This design was run with a modified .lib file in place of the original IHP SG13G2 PDK's. Gate delays, capacitances and power were changed (see the excerpt below), so these are not the results of the original IHP SG13G2. The PDK's .lef, .gds and wire RC files are unchanged.

--- config.mk ---
export PLATFORM = ihp-sg13g2
export DESIGN_NAME = teatris_unidade_controle
export DESIGN_NICKNAME = d
export VERILOG_FILES = /design/src/rtl/teatris_unidade_controle.sv
export SDC_FILE = /design/constraint.sdc
export NUM_CORES = 1
export LEC_CHECK = 0
export BUFFER_PORTS_ARGS = -buffer_cell sg13g2_buf_2
export CORE_AREA = 35 35 98 101
export DETAILED_ROUTE_END_ITERATION = 8
export DIE_AREA = 0 0 133 136
export LIB_FILES = /design/modified/sg13g2_stdcell_typ_1p20V_25C.lib
export PLACE_DENSITY = 0.44
export SETUP_SLACK_MARGIN = 0.5
export SYNTH_ARGS = -nofsm -noshare
export SYNTH_HDL_FRONTEND = slang
export SYNTH_SLANG_ARGS = --single-unit
--- constraint.sdc ---
create_clock -name clock -period 1 [get_ports clock]
set_input_delay 0.25 -clock clock [delete_from_list [all_inputs] [get_ports clock]]
set_output_delay 0.25 -clock clock [all_outputs]
set_load 0.05 [all_outputs]
--- src/rtl/teatris_unidade_controle.sv ---
`default_nettype none
// ============================================================================
// Module  : teatris_unidade_controle
// Purpose : Moore control unit that sequences one TEAtris game round.
// Rev     : 1.0  initial release
// ============================================================================
module teatris_unidade_controle #(
   parameter int MAX_ERROS = 3
) (
   input  logic       clock,
   input  logic       reset,
   input  logic       iniciar,
   input  logic       tem_jogada,
   input  logic       jogada_ok,
   input  logic       fim_sequencia,
   input  logic       timeout,
   input  logic       fim_timer_animacao,
   input  logic       fim_erro,
   input  logic [3:0] erros,
   output logic       zera_contador,
   output logic       conta_contador,
   output logic       enable_memoria,
   output logic       registra_jogada,
   output logic       zera_jogada,
   output logic       timer_restart,
   output logic       timer_animacao_restart,
   output logic       conta_timer_animacao,
   output logic       zera_erro,
   output logic       conta_erro,
   output logic       mapa_fim,
   output logic       pronto,
   output logic       ganhou,
   output logic       perdeu,
   output logic [3:0] db_estado
);

   localparam logic [3:0] c_INICIAL      = 4'd0;
   localparam logic [3:0] c_PREPARA      = 4'd1;
   localparam logic [3:0] c_AGUARDA_ROM  = 4'd2;
   localparam logic [3:0] c_CARREGA      = 4'd3;
   localparam logic [3:0] c_ESPERA       = 4'd4;
   localparam logic [3:0] c_REGISTRA     = 4'd5;
   localparam logic [3:0] c_COMPARA      = 4'd6;
   localparam logic [3:0] c_ANIMA_ACERTO = 4'd7;
   localparam logic [3:0] c_PROXIMA      = 4'd8;
   localparam logic [3:0] c_CONTA_ERRO   = 4'd9;
   localparam logic [3:0] c_ANIMA_ERRO   = 4'd10;
   localparam logic [3:0] c_FIM_GANHOU   = 4'd11;
   localparam logic [3:0] c_FIM_PERDEU   = 4'd12;

   localparam logic [3:0] c_MAX_ERROS = 4'(MAX_ERROS);

   logic [3:0] r_estado;
   logic [3:0] w_proximo;

   always_ff @(posedge clock or posedge reset) begin
      if (reset) r_estado <= c_INICIAL;
      else       r_estado <= w_proximo;
   end

   always_comb begin
      w_proximo = c_INICIAL;
      case (r_estado)
         c_INICIAL:      w_proximo = iniciar ? c_PREPARA : c_INICIAL;
         c_PREPARA:      w_proximo = c_AGUARDA_ROM;
         c_AGUARDA_ROM:  w_proximo = c_CARREGA;
         c_CARREGA:      w_proximo = c_ESPERA;
         // timeout outranks a press arriving in the same cycle
         c_ESPERA: begin
            if (timeout)         w_proximo = c_CONTA_ERRO;
            else if (tem_jogada) w_proximo = c_REGISTRA;
            else                 w_proximo = c_ESPERA;
         end
         c_REGISTRA:     w_proximo = c_COMPARA;
         c_COMPARA:      w_proximo = jogada_ok ? c_ANIMA_ACERTO : c_CONTA_ERRO;
         c_ANIMA_ACERTO: begin
            if (!fim_timer_animacao) w_proximo = c_ANIMA_ACERTO;
            else if (fim_sequencia)  w_proximo = c_FIM_GANHOU;
            else                     w_proximo = c_PROXIMA;
         end
         c_PROXIMA:      w_proximo = c_AGUARDA_ROM;
         c_CONTA_ERRO:   w_proximo = c_ANIMA_ERRO;
         // a failed move retries the same address, so reload without incrementing
         c_ANIMA_ERRO: begin
            if (!fim_timer_animacao)                    w_proximo = c_ANIMA_ERRO;
            else if ((erros >= c_MAX_ERROS) || fim_erro) w_proximo = c_FIM_PERDEU;
            else                                        w_proximo = c_CARREGA;
         end
         c_FIM_GANHOU:   w_proximo = iniciar ? c_PREPARA : c_FIM_GANHOU;
         c_FIM_PERDEU:   w_proximo = iniciar ? c_PREPARA : c_FIM_PERDEU;
         default:        w_proximo = c_INICIAL;
      endcase
   end

   always_comb begin
      zera_contador          = 1'b0;
      conta_contador         = 1'b0;
      enable_memoria         = 1'b0;
      registra_jogada        = 1'b0;
      zera_jogada            = 1'b0;
      timer_restart          = 1'b0;
      timer_animacao_restart = 1'b0;
      conta_timer_animacao   = 1'b0;
      zera_erro              = 1'b0;
      conta_erro             = 1'b0;
      mapa_fim               = 1'b0;
      pronto                 = 1'b0;
      ganhou                 = 1'b0;
      perdeu                 = 1'b0;
      db_estado              = r_estado;
      case (r_estado)
         c_INICIAL: pronto = 1'b1;
         c_PREPARA: begin
            zera_contador          = 1'b1;
            zera_erro              = 1'b1;
            zera_jogada            = 1'b1;
            timer_restart          = 1'b1;
            timer_animacao_restart = 1'b1;
         end
         c_CARREGA: begin
            enable_memoria = 1'b1;
            timer_restart  = 1'b1;
         end
         c_REGISTRA:     registra_jogada        = 1'b1;
         c_COMPARA:      timer_animacao_restart = 1'b1;
         c_ANIMA_ACERTO: conta_timer_animacao   = 1'b1;
         c_PROXIMA: begin
            conta_contador = 1'b1;
            zera_jogada    = 1'b1;
         end
         c_CONTA_ERRO: begin
            conta_erro             = 1'b1;
            zera_jogada            = 1'b1;
            timer_animacao_restart = 1'b1;
         end
         c_ANIMA_ERRO: conta_timer_animacao = 1'b1;
         c_FIM_GANHOU: begin
            mapa_fim       = 1'b1;
            enable_memoria = 1'b1;
            ganhou         = 1'b1;
         end
         c_FIM_PERDEU: begin
            mapa_fim       = 1'b1;
            enable_memoria = 1'b1;
            perdeu         = 1'b1;
         end
         default: ;
      endcase
   end

endmodule
`default_nettype wire

--- ihp-sg13g2_excerpts/config.mk ---
# Some lines of ihp-sg13g2/config.mk
# A value set with ?= is a default, which the design's own settings replace.
export DONT_USE_CELLS += \
sg13g2_lgcp_1 \
sg13g2_sighold \
sg13g2_slgcp_1 \
sg13g2_dfrbp_2
export CORE_MARGIN ?= 17.5
export PLACE_DENSITY ?= 0.65
export MIN_ROUTING_LAYER    ?= Metal2
export MAX_ROUTING_LAYER    ?= Metal5
--- ihp-sg13g2_excerpts/tech.lef ---
# Some lines of ihp-sg13g2/lef/sg13g2_tech.lef
LAYER Metal1
  TYPE ROUTING ;
  DIRECTION HORIZONTAL ;
  PITCH 0.42 ;
  WIDTH 0.16 ;
END Metal1
LAYER Metal2
  TYPE ROUTING ;
  DIRECTION VERTICAL ;
  PITCH 0.48 ;
  WIDTH 0.20 ;
END Metal2
LAYER Metal3
  TYPE ROUTING ;
  DIRECTION HORIZONTAL ;
  PITCH 0.42 ;
  WIDTH 0.20 ;
END Metal3
LAYER Metal4
  TYPE ROUTING ;
  DIRECTION VERTICAL ;
  PITCH 0.48 ;
  WIDTH 0.20 ;
END Metal4
LAYER Metal5
  TYPE ROUTING ;
  DIRECTION HORIZONTAL ;
  PITCH 0.42 ;
  WIDTH 0.20 ;
END Metal5
# Some lines of ihp-sg13g2/lef/sg13g2_stdcell.lef
SITE CoreSite
  CLASS CORE ;
  SIZE 0.48 BY 3.78 ;
END CoreSite
--- ihp-sg13g2_excerpts/setRC.tcl ---
# Some lines of ihp-sg13g2/setRC.tcl
# kohm/um and pF/um, for estimates until the routed wires are extracted.
set_layer_rc -layer Metal2 -resistance 2.53519E-03 -capacitance 1.69121E-04
set_layer_rc -layer Metal3 -resistance 1.54329E-03 -capacitance 1.82832E-04
set_layer_rc -layer Metal4 -resistance 6.31424E-04 -capacitance 1.66454E-04
set_layer_rc -layer Metal5 -resistance 6.84051E-04 -capacitance 8.57431E-05
set_wire_rc -signal -resistance 2.07259E-03 -capacitance 1.73072E-04
set_wire_rc -clock -resistance 2.48603E-03 -capacitance 1.44812E-04
--- ihp-sg13g2_excerpts/modified/cells.lib ---
/* Modified .lib (not the original IHP SG13G2 values) */
/* Excerpt of the modified library that the flow read. Cells: for some kinds of gate, the type with
   the most instances after synthesis of the first run. It also covers part of the worst setup path
   after synthesis of the first run. Some of that path's arcs have their delay table, with only the
   index points near the path's slews and loads. Further tables are examples, with their first few
   index points only. Other cells, attributes and tables are omitted. */
/* /design/modified/sg13g2_stdcell_typ_1p20V_25C.lib (modified) */
library (sg13g2_stdcell_typ_1p20V_25C) {
  delay_model : table_lookup;
  capacitive_load_unit (1,pf);
  leakage_power_unit : "1pW";
  time_unit : "1ns";
  voltage_unit : "1V";
  nom_voltage : 1.2;
  power_lut_template (POWER_7x7ds1) {
    variable_1 : input_transition_time;
    variable_2 : total_output_net_capacitance;
  }
  lu_table_template (TIMING_DELAY_7x7ds1) {
    variable_1 : input_net_transition;
    variable_2 : total_output_net_capacitance;
  }
  power_lut_template (passive_POWER_7x1ds1) {
    variable_1 : input_transition_time;
  }
  cell (sg13g2_a21oi_1) {
    area : 9.072;
    cell_leakage_power : 140.807;
    pin (Y) {
      direction : "output";
      function : "!((A1*A2)+B1)";
      timing () {
        related_pin : "A1";
        timing_sense : negative_unate;
        timing_type : combinational;
        cell_rise (TIMING_DELAY_7x7ds1) {
          index_1 ("0.0186, 0.0966, 0.174");
          index_2 ("0.001, 0.0234, 0.039");
          values ( \
            "0.0633288, 0.241249, 0.362794", \
            "0.0980745, 0.285069, 0.407186", \
            "0.117094, 0.32191, 0.445581" \
          );
        }
      }
      internal_power () {
        related_pin : "B1";
        rise_power (POWER_7x7ds1) {
          index_1 ("0.0186, 0.0966, 0.174");
          index_2 ("0.001, 0.0234, 0.039");
          values ( \
            "0.00127877, 0.00153391, 0.00151038", \
            "0.00124488, 0.00139201, 0.00141939", \
            "0.00133269, 0.00134835, 0.00138228" \
          );
        }
      }
    }
    pin (A1) {
      direction : "input";
      capacitance : 0.00295364;
      rise_capacitance : 0.0029262;
      fall_capacitance : 0.00298108;
    }
    pin (A2) {
      direction : "input";
      capacitance : 0.0029885;
      rise_capacitance : 0.0030339;
      fall_capacitance : 0.0029431;
    }
    pin (B1) {
      direction : "input";
      capacitance : 0.00282072;
      rise_capacitance : 0.00288982;
      fall_capacitance : 0.00275163;
    }
  }
  cell (sg13g2_and2_1) {
    area : 9.072;
    cell_leakage_power : 155.499;
    pin (X) {
      direction : "output";
      function : "(A*B)";
      timing () {
        related_pin : "A";
        timing_sense : positive_unate;
        timing_type : combinational;
        cell_rise (TIMING_DELAY_7x7ds1) {
          index_1 ("0.0186, 0.0966, 0.174");
          index_2 ("0.001, 0.0234, 0.039");
          values ( \
            "0.0861867, 0.175607, 0.232421", \
            "0.128033, 0.218719, 0.275434", \
            "0.155494, 0.247254, 0.304262" \
          );
        }
      }
    }
    pin (A) {
      direction : "input";
      capacitance : 0.00175437;
      rise_capacitance : 0.00175562;
      fall_capacitance : 0.00175311;
    }
    pin (B) {
      direction : "input";
      capacitance : 0.00174992;
      rise_capacitance : 0.00178675;
      fall_capacitance : 0.00171309;
    }
  }
  cell (sg13g2_buf_1) {
    area : 7.2576;
    cell_leakage_power : 121.349;
    pin (X) {
      direction : "output";
      function : "A";
      timing () {
        related_pin : "A";
        timing_sense : positive_unate;
        timing_type : combinational;
        cell_rise (TIMING_DELAY_7x7ds1) {
          index_1 ("0.6408, 1.263");
          index_2 ("0.0234, 0.039, 0.0648");
          values ( \
            "0.196716, 0.230772, 0.287273", \
            "0.248986, 0.28298, 0.33903" \
          );
        }
      }
    }
    pin (A) {
      direction : "input";
      capacitance : 0.00235393;
      rise_capacitance : 0.00238444;
      fall_capacitance : 0.00232341;
    }
  }
  cell (sg13g2_dfrbpq_1) {
    area : 48.9888;
    cell_leakage_power : 408.413;
    pin (Q) {
      direction : "output";
      function : "IQ";
      timing () {
        related_pin : "CLK";
        timing_sense : non_unate;
        timing_type : rising_edge;
        cell_fall (TIMING_DELAY_7x7ds1) {
          index_1 ("0.0186, 0.0966");
          index_2 ("0.0234, 0.039, 0.0648");
          values ( \
            "0.171477, 0.199859, 0.246704", \
            "0.202419, 0.230914, 0.277735" \
          );
        }
      }
    }
    pin (CLK) {
      direction : "input";
      capacitance : 0.00254811;
      rise_capacitance : 0.0027318;
      fall_capacitance : 0.00233379;
      internal_power () {
        rise_power (passive_POWER_7x1ds1) {
          index_1 ("0.0186, 0.0966, 0.174");
          values ( \
            "0.00673855, 0.0065029, 0.00651901" \
          );
        }
      }
    }
    pin (D) {
      direction : "input";
      capacitance : 0.00130605;
      rise_capacitance : 0.00129677;
      fall_capacitance : 0.00131534;
    }
    pin (RESET_B) {
      direction : "input";
      capacitance : 0.00467973;
      rise_capacitance : 0.00468886;
      fall_capacitance : 0.00467211;
    }
    ff (IQ,IQN) {
      clear : "RESET_B'";
      clocked_on : "CLK";
      next_state : "D";
    }
  }
  cell (sg13g2_inv_1) {
    area : 5.4432;
    cell_leakage_power : 69.3035;
    pin (Y) {
      direction : "output";
      function : "!(A)";
      timing () {
        related_pin : "A";
        timing_sense : negative_unate;
        timing_type : combinational;
        cell_rise (TIMING_DELAY_7x7ds1) {
          index_1 ("0.0186, 0.0966");
          index_2 ("0.001, 0.0234");
          values ( \
            "0.0267341, 0.110366", \
            "0.0517834, 0.165593" \
          );
        }
      }
    }
    pin (A) {
      direction : "input";
      capacitance : 0.00194987;
      rise_capacitance : 0.00198506;
      fall_capacitance : 0.00191468;
    }
  }
  cell (sg13g2_nand2_1) {
    area : 7.2576;
    cell_leakage_power : 92.62;
    pin (Y) {
      direction : "output";
      function : "!(A*B)";
    }
    pin (A) {
      direction : "input";
      capacitance : 0.00259734;
      rise_capacitance : 0.00263488;
      fall_capacitance : 0.0025598;
    }
    pin (B) {
      direction : "input";
      capacitance : 0.00268031;
      rise_capacitance : 0.00278643;
      fall_capacitance : 0.00257418;
    }
  }
  cell (sg13g2_nand2b_2) {
    area : 14.5152;
    pin (Y) {
      direction : "output";
      function : "!(!A_N*B)";
      timing () {
        related_pin : "A_N";
        timing_sense : positive_unate;
        timing_type : combinational;
        cell_fall (TIMING_DELAY_7x7ds1) {
          index_1 ("0.0966, 0.174, 0.3294");
          index_2 ("0.001, 0.0468, 0.078");
          values ( \
            "0.149312, 0.27649, 0.358019", \
            "0.181218, 0.309961, 0.391519", \
            "0.228396, 0.360166, 0.441812" \
          );
        }
      }
    }
    pin (A_N) {
      direction : "input";
      capacitance : 0.00197971;
      rise_capacitance : 0.00200888;
      fall_capacitance : 0.00195055;
    }
    pin (B) {
      direction : "input";
      capacitance : 0.00505409;
      rise_capacitance : 0.00513754;
      fall_capacitance : 0.00497065;
    }
  }
  cell (sg13g2_nor2_1) {
    area : 7.2576;
    cell_leakage_power : 63.8511;
    pin (Y) {
      direction : "output";
      function : "!(A+B)";
      internal_power () {
        related_pin : "B";
        rise_power (POWER_7x7ds1) {
          index_1 ("0.0186, 0.0966, 0.174");
          index_2 ("0.001, 0.0234");
          values ( \
            "0.00139557, 0.0016566", \
            "0.00134345, 0.00149835", \
            "0.00143972, 0.00148453" \
          );
        }
      }
    }
    pin (A) {
      direction : "input";
      capacitance : 0.00243254;
      rise_capacitance : 0.00240974;
      fall_capacitance : 0.00245534;
    }
    pin (B) {
      direction : "input";
      capacitance : 0.00233525;
      rise_capacitance : 0.00239422;
      fall_capacitance : 0.00227627;
    }
  }
  cell (sg13g2_nor3_1) {
    area : 9.072;
    pin (Y) {
      direction : "output";
      function : "!(A+B+C)";
      timing () {
        related_pin : "C";
        timing_sense : negative_unate;
        timing_type : combinational;
        cell_rise (TIMING_DELAY_7x7ds1) {
          index_1 ("0.0186, 0.0966, 0.174");
          index_2 ("0.0234, 0.039, 0.0648");
          values ( \
            "0.304525, 0.467095, 0.735512", \
            "0.339531, 0.502739, 0.771892", \
            "0.37562, 0.538456, 0.807876" \
          );
        }
      }
    }
    pin (A) {
      direction : "input";
      capacitance : 0.00240878;
      rise_capacitance : 0.0023761;
      fall_capacitance : 0.00244146;
    }
    pin (B) {
      direction : "input";
      capacitance : 0.00241781;
      rise_capacitance : 0.00241012;
      fall_capacitance : 0.0024255;
    }
    pin (C) {
      direction : "input";
      capacitance : 0.00231901;
      rise_capacitance : 0.00238094;
      fall_capacitance : 0.00225707;
    }
  }
  cell (sg13g2_o21ai_1) {
    area : 9.072;
    cell_leakage_power : 92.4472;
    pin (Y) {
      direction : "output";
      function : "!((A1+A2)*B1)";
      timing () {
        related_pin : "A1";
        timing_sense : negative_unate;
        timing_type : combinational;
        cell_rise (TIMING_DELAY_7x7ds1) {
          index_1 ("0.0186, 0.0966");
          index_2 ("0.001, 0.0234, 0.039");
          values ( \
            "0.0594889, 0.199028, 0.294576", \
            "0.08486, 0.227868, 0.323668" \
          );
        }
      }
    }
    pin (A1) {
      direction : "input";
      capacitance : 0.00343898;
      rise_capacitance : 0.00353346;
      fall_capacitance : 0.0033445;
    }
    pin (A2) {
      direction : "input";
      capacitance : 0.00340741;
      rise_capacitance : 0.00359809;
      fall_capacitance : 0.00321673;
    }
    pin (B1) {
      direction : "input";
      capacitance : 0.00327382;
      rise_capacitance : 0.00336561;
      fall_capacitance : 0.00318203;
    }
  }
  cell (sg13g2_or2_1) {
    area : 9.072;
    cell_leakage_power : 89.6181;
    pin (X) {
      direction : "output";
      function : "(A+B)";
      timing () {
        related_pin : "A";
        timing_sense : positive_unate;
        timing_type : combinational;
        cell_rise (TIMING_DELAY_7x7ds1) {
          index_1 ("0.0186, 0.0966, 0.174");
          index_2 ("0.001, 0.0234");
          values ( \
            "0.069331, 0.150479", \
            "0.115042, 0.196834", \
            "0.144521, 0.227383" \
          );
        }
      }
    }
    pin (A) {
      direction : "input";
      capacitance : 0.00182687;
      rise_capacitance : 0.00181988;
      fall_capacitance : 0.00183386;
    }
    pin (B) {
      direction : "input";
      capacitance : 0.00169987;
      rise_capacitance : 0.00173823;
      fall_capacitance : 0.0016615;
    }
  }
  cell (sg13g2_xnor2_1) {
    area : 14.5152;
    cell_leakage_power : 227.877;
    pin (Y) {
      direction : "output";
      function : "!(A^B)";
      timing () {
        related_pin : "A";
        timing_sense : non_unate;
        timing_type : combinational;
        cell_rise (TIMING_DELAY_7x7ds1) {
          index_1 ("0.0186, 0.0966");
          index_2 ("0.001, 0.0234");
          values ( \
            "0.042429, 0.145404", \
            "0.0639115, 0.170495" \
          );
        }
      }
    }
    pin (A) {
      direction : "input";
      capacitance : 0.00579044;
      rise_capacitance : 0.00582463;
      fall_capacitance : 0.00575626;
    }
    pin (B) {
      direction : "input";
      capacitance : 0.00524096;
      rise_capacitance : 0.0052629;
      fall_capacitance : 0.00521902;
    }
  }
}
# results with the modified .lib
======== The excerpt's cells in the synthesized netlist of the first run ========
instances and area
  cell type         number  area (µm²)
  nor2_1            9       65.3
  inv_1             8       43.5
  a21oi_1           7       63.5
  o21ai_1           7       63.5
  nand2_1           6       43.5
  nor3_1            5       45.4
  dfrbpq_1          4       196.0
  and2_1            4       36.3
  or2_1             3       27.2
  buf_1             3       21.8
  nand2b_2          1       14.5
  xnor2_1           1       14.5
  other types (14)  29      332.0
  all cells         87      967.0

======== Slew, load and delay along the worst setup path after synthesis of the first run ========
OpenSTA, ideal clock, no wires.
launch
  path type ............................... reg-to-output
  launch clock arrival .................... 0.0000 ns
arc by arc
  cell type  arc       transitions   input transition (ns)  load capacitance (pF)  arc delay (ns)  output arrival (ns)
  dfrbpq_1   CLK -> Q  rise -> fall  0.0000                 0.0633                 0.2366          0.2366
  nand2b_2   A_N -> Y  fall -> fall  0.1620                 0.0156                 0.2171          0.4536
  nor3_1     C -> Y    fall -> rise  0.1120                 0.0524                 0.6495          1.1032
  buf_1      A -> X    rise -> rise  0.8006                 0.0500                 0.2682          1.3714
at the end point
  arrival time ............................ 1.3714 ns
  data required time ...................... 0.7500 ns
  slack ................................... -0.6214 ns

# results with the modified .lib
==> results of run 1 <==
-- layer usage --
metal | wire, um | part of all wire | vias up
Metal5 | 0 | 0 | -
Metal1 | - | - | 442
Metal3 | 1610 | 0.40 | 23
Metal2 | 2320 | 0.57 | 366
Metal4 | 130 | 0.032 | 0
-- critical path: cells and delay by family (launching register included) --
kind / cells / cell delay (ns)
and+or+nand+nor: 3 / 0.35
buffers and inverters: 3 / 0.18
DFF: 1 / 0.15
-- layout by cell type, fill, tap and decap left out, types with 2 or more instances in the layout --
cell,synthesis,layout
a21o_1,3,3
nand3b_1,2,2
and2_2,0,2
or2_1,3,2
nor3_2,0,3
nor2_2,0,6
nand2_2,0,4
a21oi_1,7,6
a22oi_1,2,2
buf_2,1,28
dfrbpq_2,0,4
nor2b_1,7,5
and2_1,4,2
inv_1,8,5
nand3_1,3,3
nor2b_2,0,2
nor4_2,1,2
inv_2,0,2
nand2_1,6,2
buf_1,3,21
buf_16,0,4
nor2_1,9,3
o21ai_1,7,7
buf_4,0,6
nand2b_1,4,4
buf_8,1,17
nor3_1,5,2
-- per-stage QoR --
| step | power (mW) | std cells |
|---|---|---|
| floorplan | 1.17 | 87 |
| detailed placement | 1.55 | 131 |
| CTS | 2.11 | 153 |
| global route | 2.39 | 158 |
| global placement | 1.55 | 131 |
| finish | 2.24 | 158 |
-- worst max path at each step --
stage / from / end / slack [ns]
6_report: db_estado[1] / perdeu / -0.04
5_1_grt: db_estado[1] / timer_animacao_restart / -0.09
4_1_cts: db_estado[1] / enable_memoria / -0.04
3_5_place_dp: fim_erro / db_estado[3] / -0.04
3_3_place_gp: fim_erro / db_estado[3] / -0.06
2_1_floorplan: db_estado[1] / zera_erro / -0.23
-- report_power, final --
group | total, mW | internal [mW] | switching, mW
clock network | 0.0810 | 0.0438 | 0.0370
logic | 1.90 | 0.846 | 1.05
registers | 0.254 | 0.201 | 0.0531
total | 2.24 | 1.09 | 1.14
-- final cells by class --
class	count	area (um2)	share of cell area
multi-input combinational	70	760	0.363
clock buffer	3	27.2	0.0130
timing repair buffer	73	1050	0.501
inverter	8	52.6	0.0252
sequential	4	203	0.0971
-- logic make-up (layout without fill, tap and decap cells) --
family          Yosys count  after routing  synth area share
compound gates           20             20             0.208
xor+xnor                  1              1            0.0150
buf+inv                  13             84             0.101
flops                     4              4             0.203
simple gates             49             49             0.473
-- timing repair --
action	in CTS	in global routing
resized for setup	60	13
setup buffers	19	5
pin swaps	18	5
endpoints found under the setup margin	22	22
==> flow_summary.json, run 1 <==
{
  "vias": 831,
  "synth_top_area_cell": "dfrbpq_1",
  "die-area_um2": 18100,
  "synth_most_common_cell": "nor2_1",
  "failed_checks": "negative setup slack",
  "yosysUniqueCellTypes": 26,
  "grt_use_total": 0.0296,
  "cts_made_buffers": 3,
  "slew_viol_final": 0,
  "required_ns": 0.75,
  "area_delta_synth_final_pct": 116,
  "die_h_um": 136,
  "antenna_found_initial": 0,
  "firstDrtPassIters": 4,
  "use_metal3": 0.0430,
  "worst_slack_ns": -0.0449,
  "drc": 0,
  "netlist_instances": 87,
  "routed_via_density": 5.26,
  "busiest_layer": "Metal2",
  "criticalPathCategory": "reg2out",
  "rsz0062_at_grt": "true",
  "yosys-top-cells-area": "dfrbpq_1 (20%), nor2_1 (6.8%), a21oi_1 (6.6%), nor2b_1 (6.6%), o21ai_1 (6.6%)",
  "die_w_um": 133,
  "dp_slack_ns": -0.0366,
  "reg2reg_from": "db_estado[1]",
  "crit_arrival_ns": 0.79,
  "critPathSlowestCell": "dfrbpq_2",
  "drt_iter0_drc": 28,
  "diodes": 0,
  "grt_max_degree": 9,
  "skew_ns": 0.00122,
  "cp_max_fo": 3,
  "hold_buffers": 0,
  "ys_warn_count": 1,
  "powerDensity_nw_per_um2": 1070,
  "place.gp.congestion": 0.496,
  "h-tree-depth": 1,
  "synth_common_cells": "nor2_1 (9), inv_1 (8), a21oi_1 (7), nor2b_1 (7), o21ai_1 (7)",
  "start_util": 0.254,
  "reg2reg_to": "db_estado[2]",
  "wirelength_mm": 4.06,
  "clk_pin_slew_worst_paths_ns": 0.02,
  "leakage_nw": 180,
  "seq_area_frac_synth": 0.203,
  "grtUsagemetal4": 0.000507,
  "postRouteAntennaNets": 0,
  "end_kind": "output port",
  "worstPathCellList": "nor2_2 -> and2_1 -> and2_2 -> buf_1 -> buf_2 -> buf_8",
  "drive_above_1_share": 0.538,
  "pin_count": 31,
  "fillCellCount": 218,
  "period_needed_ns": 1.04,
  "rows": 16,
  "clockBufferDepth": 2,
  "holdWs_ns": 0.400,
  "slowest_delay_ns": 0.15,
  "taps": 0,
  "maxSlewHeadroom": 0.915,
  "finalSetupViolations": 8,
  "irDropWorstVdd_uv": 6760,
  "clock-sinks": 4,
  "maxCapViolCount": 0,
  "grt_overflow": 0,
  "r2r_cells": 8,
  "final_nets": 173,
  "crit_path_start_kind": "flip-flop",
  "cts_tree": "done",
  "hold_class": "in2async",
  "numPortBuffers": 30,
  "synth_top_area_share": 0.203,
  "postLayoutCoreUtil": 0.550,
  "ys_seq_elements": 4,
  "worst_pin_slew_ns": 0.212,
  "dpl.hpwl_mm": 3.07,
  "grt_pass1_vias": 839,
  "core_area_um2": 3800,
  "design_area_um2": 2090,
  "fmax_mhz": 957,
  "synth.avg_cell_area_um2": 11.1,
  "clkLatencyLatePin_ns": 0.10,
  "synthFlopType": "dfrbpq_1",
  "placed_cell_area_um2": 1400,
  "largest_register_ffs": 4,
  "status": "finished with violations",
  "period_share": 1.04,
  "hold_viol": 0,
  "root_buffer": "buf_2",
  "drv_fanout": 0,
  "synth_fp_nets": 100,
  "netlist_area_um2": 967,
  "fin_setup_tns_ns": -0.199,
  "metal2_usage": 0.0794,
  "regToRegSetupSlack_ns": -0.01,
  "wl_per_cell_um": 25.7,
  "grt_pass1_wl_mm": 5.92
}
Note: power is estimated with default switching activity, not from simulation.
==> run 2, diff against run 1 <==
--- a/config.mk
+++ b/config.mk
@@ -6,9 +6,9 @@
 export NUM_CORES = 1
 export LEC_CHECK = 0
 export BUFFER_PORTS_ARGS = -buffer_cell sg13g2_buf_2
-export CORE_AREA = 35 35 98 101
+export CORE_AREA = 18 18 81 84
 export DETAILED_ROUTE_END_ITERATION = 8
-export DIE_AREA = 0 0 133 136
+export DIE_AREA = 0 0 99 102
 export LIB_FILES = /design/modified/sg13g2_stdcell_typ_1p20V_25C.lib
 export PLACE_DENSITY = 0.44
 export SETUP_SLACK_MARGIN = 0.5
# results with the modified .lib
==> run 2 against run 1 <==
  * The run still ends with negative setup slack unresolved
  * Sequential share of layout area down 0.64 points
  * Utilization up 0.87 points
  * Total power up 11%
  * Clock-buffer cell count unchanged
  * Register-to-register slack better by 0.03 ns
  * Non-clock buffer count up 7
  * Via count down 0.36%
  * Routed wire length down 11%
  * Clock skew down 0.00061 ns
  * Critical path type unchanged
  * Largest power group unchanged
  * Highest routed layer unchanged
==> flow_summary.json, run 2 (same netlist as run 1, synthesis figures left out) <==
{
  "wirelength_mm": 3.60,
  "clock-sinks": 4,
  "crit_arrival_ns": 0.84,
  "period_share": 1.09,
  "slew_viol_final": 0,
  "cts_made_buffers": 3,
  "place.gp.congestion": 0.501,
  "root_buffer": "buf_2",
  "cts_tree": "done",
  "total_power_mw": 2.49,
  "grt_overflow": 0,
  "criticalPathCategory": "reg2out",
  "die-area_um2": 10100,
  "maxCapViolCount": 0,
  "pin_count": 31,
  "grt_use_total": 0.0494,
  "fillCellCount": 228,
  "wl_per_cell_um": 21.8,
  "drt_iter0_drc": 58,
  "largest_register_ffs": 4,
  "hold_viol": 0,
  "wl_metal4_um": 33,
  "dp_cells": 134,
  "period_needed_ns": 1.09,
  "core_area_um2": 4010,
  "worst_pin_slew_ns": 0.223,
  "drive_above_1_share": 0.564,
  "die_w_um": 99,
  "hold_class": "in2async",
  "firstDrtPassIters": 4,
  "fin_setup_tns_ns": -0.200,
  "postLayoutCoreUtil": 0.559,
  "required_ns": 0.75,
  "skew_ns": 0.000618,
  "final_nets": 180,
  "failed_checks": "negative setup slack",
  "routed_via_density": 5.02,
  "postRouteAntennaNets": 0,
  "fmax_mhz": 919,
  "design_area_um2": 2240,
  "drc": 0,
  "grt_pass1_vias": 873,
  "diodes": 0,
  "status": "finished with violations",
  "numPortBuffers": 30,
  "instances_no_fill": 165,
  "start_util": 0.241,
  "antenna_found_initial": 0,
  "area_delta_synth_final_pct": 132,
  "clockBufferDepth": 2,
  "powerDensity_nw_per_um2": 1110,
  "final_cell_mix": "buf_2 (28), buf_1 (24), buf_8 (18)",
  "wl_metal3_mm": 1.56,
  "clkLatencyLatePin_ns": 0.10,
  "maxSlewHeadroom": 0.911,
  "grt_pass1_wl_mm": 5.51,
  "finalSetupViolations": 6,
  "taps": 0,
  "end_kind": "output port",
  "crit_path_start_kind": "flip-flop",
  "worst_slack_ns": -0.0882,
  "rows": 17,
  "rsz0062_at_grt": "true",
  "leakage_nw": 189,
  "drv_fanout": 0,
  "metal2_length_mm": 2.01,
  "grt_max_degree": 8,
  "cp_max_fo": 3,
  "placed_cell_area_um2": 1410,
  "h-tree-depth": 1,
  "clk_pin_slew_worst_paths_ns": 0.02,
  "dpl.hpwl_mm": 2.58,
  "mostFrequentLayoutCell": "buf_2",
  "irDropWorstVdd_uv": 7620,
  "vias": 828,
  "die_h_um": 102
}
==> run 2: cell types whose count changed in the layout (fill, tap and decap cells not counted), moves of 2 or more <==
| cell | delta |
|---|---|
| a21oi_1 | -2 |
| a21oi_2 | +2 |
| buf_1 | +3 |
| buf_4 | +2 |
| nor2b_1 | -2 |
| nor2b_2 | +2 |
==> run 2: layout make-up <==
class / count / area [um2] / area share
Inverter: 8 / 63.5 / 0.0283
Clock buffer: 3 / 27.2 / 0.0121
Sequential cell: 4 / 203 / 0.0907
Timing Repair Buffer: 80 / 1170 / 0.521
Multi-Input combinational cell: 70 / 778 / 0.347
==> run 2: stage by stage <==
step	hold slack, ns	worst slack, ns
after floorplan	0.437	-0.227
after global placement	0.474	0.0253
after detailed placement	0.463	0.00864
after CTS	0.413	-0.0405
after global routing	0.440	-0.133
final	0.410	-0.0882
==> run 2: power by group <==
group	internal, mW	switching, mW	total (mW)
clock network	0.0438	0.0373	0.0813
logic	1.04	1.13	2.16
registers	0.201	0.0461	0.247
==> run 2: worst paths after layout <==
path | from | end | slack [ns] | cells after the start
setup / recovery | db_estado[1] | enable_memoria | -0.09 | 5
hold / removal | reset | db_estado[0] | 0.41 | 2
setup reg to reg | db_estado[1] | db_estado[2] | 0.02 | 7
hold reg to reg | db_estado[1] | db_estado[3] | 0.49 | 4
max in group asynchronous | reset | db_estado[3] | 0.57 | 2
min in group clock | erros[3] | db_estado[3] | 0.47 | 4
==> run 2: critical path: stages (launching register included) <==
cell      delay [ns]
dfrbpq_2        0.15
nor2_2          0.07
and2_1          0.14
and2_2          0.16
or2_2           0.13
buf_8           0.07
==> run 2: routing by layer <==
metal   track usage  part of all wire
Metal5            0                 0
Metal4            0            0.0092
Metal3       0.0766              0.43
Metal2        0.126              0.56
==> run 2: timing repair <==
action,4_1_cts,5_1_grt
setup endpoints to repair,22,22
resized for setup,68,18
hold endpoints to repair,0,0
gates cloned,0,0
hold buffers,0,0
setup buffers,21,7
pin swaps,23,16
==> run 3, diff against run 2 <==
--- a/config.mk
+++ b/config.mk
@@ -7,6 +7,7 @@
 export LEC_CHECK = 0
 export BUFFER_PORTS_ARGS = -buffer_cell sg13g2_buf_2
 export CORE_AREA = 18 18 81 84
+export CTS_BUF_LIST = sg13g2_buf_4 sg13g2_buf_8 sg13g2_buf_16
 export DETAILED_ROUTE_END_ITERATION = 8
 export DIE_AREA = 0 0 99 102
 export LIB_FILES = /design/modified/sg13g2_stdcell_typ_1p20V_25C.lib
# results with the modified .lib
==> run 3 against run 2 <==
  * Via count shrank 1.4%
  * Critical path depth is the same
  * Register-to-register slack gained 0.03 ns
  * The run still ends with negative setup slack unresolved
  * Total power shrank 6.4%
  * Utilization shrank 2.6 points
  * Clock skew is essentially flat
  * Sequential power grew 2%
==> flow_summary.json, run 3 (same netlist as run 1, synthesis figures left out) <==
{
  "hold_viol": 0,
  "wl_metal3_mm": 1.49,
  "drive_above_1_share": 0.528,
  "maxCapViolCount": 0,
  "cts_tree": "done",
  "fmax_mhz": 932,
  "h-tree-depth": 1,
  "required_ns": 0.75,
  "start_util": 0.241,
  "drc": 0,
  "switching_power_mw": 1.14,
  "grt_use_total": 0.0463,
  "regToRegSetupSlack_ns": 0.05,
  "seqPwrFrac": 0.109,
  "failed_checks": "negative setup slack",
  "holdWs_ns": 0.396,
  "reg2reg_from": "db_estado[1]",
  "root_buffer": "buf_4",
  "period_share": 1.07,
  "combPwrFrac": 0.838,
  "slew_viol_final": 0,
  "powerDensity_nw_per_um2": 1090,
  "criticalPathCategory": "reg2out",
  "pin_count": 31,
  "drt_iter0_drc": 51,
  "design_area_um2": 2140,
  "core_area_um2": 4010,
  "taps": 0,
  "clockBufferDepth": 2,
  "numPortBuffers": 30,
  "grt_pass1_vias": 843,
  "skew_ns": 0.000665,
  "cp_max_fo": 4,
  "antenna_found_initial": 0,
  "swShare": 0.489,
  "area_delta_synth_final_pct": 121,
  "drv_fanout": 0,
  "clk_pin_slew_worst_paths_ns": 0.02,
  "fin_setup_tns_ns": -0.193,
  "cts_made_buffers": 3,
  "clock-sinks": 4,
  "worst_pin_slew_ns": 0.202,
  "crit_path_start_kind": "flip-flop",
  "grt_overflow": 0,
  "rows": 17,
  "placed_cell_area_um2": 1410,
  "period_needed_ns": 1.07,
  "place.gp.congestion": 0.501,
  "finalSetupViolations": 8,
  "diodes": 0,
  "firstDrtPassIters": 4,
  "largest_register_ffs": 4,
  "crit_arrival_ns": 0.82,
  "instances_no_fill": 159,
  "maxSlewHeadroom": 0.920,
  "fillCellCount": 236,
  "die_w_um": 99,
  "wl_per_cell_um": 21.1,
  "worst_slack_ns": -0.0729,
  "clkLatencyLatePin_ns": 0.12,
  "die_h_um": 102,
  "postRouteAntennaNets": 0,
  "dp_cells": 134,
  "hold_class": "in2async",
  "rsz0062_at_grt": "true",
  "r2r_cells": 6,
  "wl_metal4_um": 38,
  "internal-power_mw": 1.19,
  "leakage_nw": 197,
  "mostFrequentLayoutCell": "buf_1",
  "grt_max_degree": 9,
  "irDropWorstVdd_uv": 8020,
  "final_nets": 174,
  "final_cell_mix": "buf_1 (22), buf_2 (21), buf_8 (20)",
  "status": "finished with violations",
  "reg2reg_to": "db_estado[0]",
  "die-area_um2": 10100,
  "wirelength_mm": 3.36,
  "routed_via_density": 5.13,
  "vias": 816,
  "clkPwrFrac": 0.053,
  "end_kind": "output port",
  "grt_pass1_wl_mm": 5.20,
  "dpl.hpwl_mm": 2.58,
  "metal2_length_mm": 1.83
}
[run 3: cell count changes in the layout (fill, tap and decap cells not counted), moves of 2 or more]
cell	previous run	this run
buf_2	28	21
a21oi_1	4	6
buf_8	18	20
buf_4	8	11
a21oi_2	3	1
buf_16	5	3
buf_1	24	22
[run 3: metrics by stage]
stage               utilization  power, mW  setup WS (ns)
floorplan                     -       1.17         -0.227
global placement          0.352       1.53         0.0253
detailed placement        0.352       1.53        0.00864
CTS                       0.486       2.17        -0.0532
global route              0.533       2.50         -0.112
finish                    0.533       2.33        -0.0729
[run 3: timing repair]
action                                  in CTS  in global routing
hold buffers                                 0                  0
endpoints found under the hold margin        0                  0
gates resized for setup                     60                 14
endpoints found under the setup margin      22                 22
setup buffers                               15                  7
pin swaps                                   20                  8
[run 3: worst max-delay path by stage]
| stage | slack, ns | cells past startpoint | to | start |
|---|---|---|---|---|
| after global routing | -0.11 | 5 | enable_memoria | db_estado[1] |
| after detailed placement | 0.009 | 5 | db_estado[3] | fim_erro |
| after floorplan | -0.23 | 3 | zera_erro | db_estado[1] |
| after CTS | -0.05 | 5 | enable_memoria | db_estado[1] |
| after global placement | 0.03 | 5 | db_estado[3] | fim_erro |
| final | -0.07 | 5 | enable_memoria | db_estado[1] |
[run 3: area by class of cell]
type,count,area [um2],area share
Clock buffer,3,43.5,0.0204
Sequential cell,4,203,0.0952
Inverter,8,65.3,0.0306
Timing Repair Buffer,74,1070,0.503
Multi-Input combinational cell,70,749,0.351
[run 3: worst max-delay path, stage by stage (launching register included)]
cell      delay, ns
dfrbpq_2       0.16
nor2_2         0.07
and2_1         0.13
and2_2         0.15
or2_2          0.12
buf_8          0.07
[run 3: metal layers]
metal | vias up | track usage | share of wire
Metal5 | - | 0 | 0
Metal2 | 363 | 0.118 | 0.55
Metal3 | 6 | 0.0717 | 0.44
Metal4 | 0 | 0 | 0.011
Metal1 | 447 | - | -
[run 3: power groups by stage]
stage	combinational (mW)	clock, mW	sequential, mW
floorplan	0.817	0	0.357
global placement	1.27	0	0.264
detailed placement	1.27	0	0.261
CTS	1.78	0.125	0.260
global route	2.11	0.132	0.259
finish	1.95	0.123	0.253
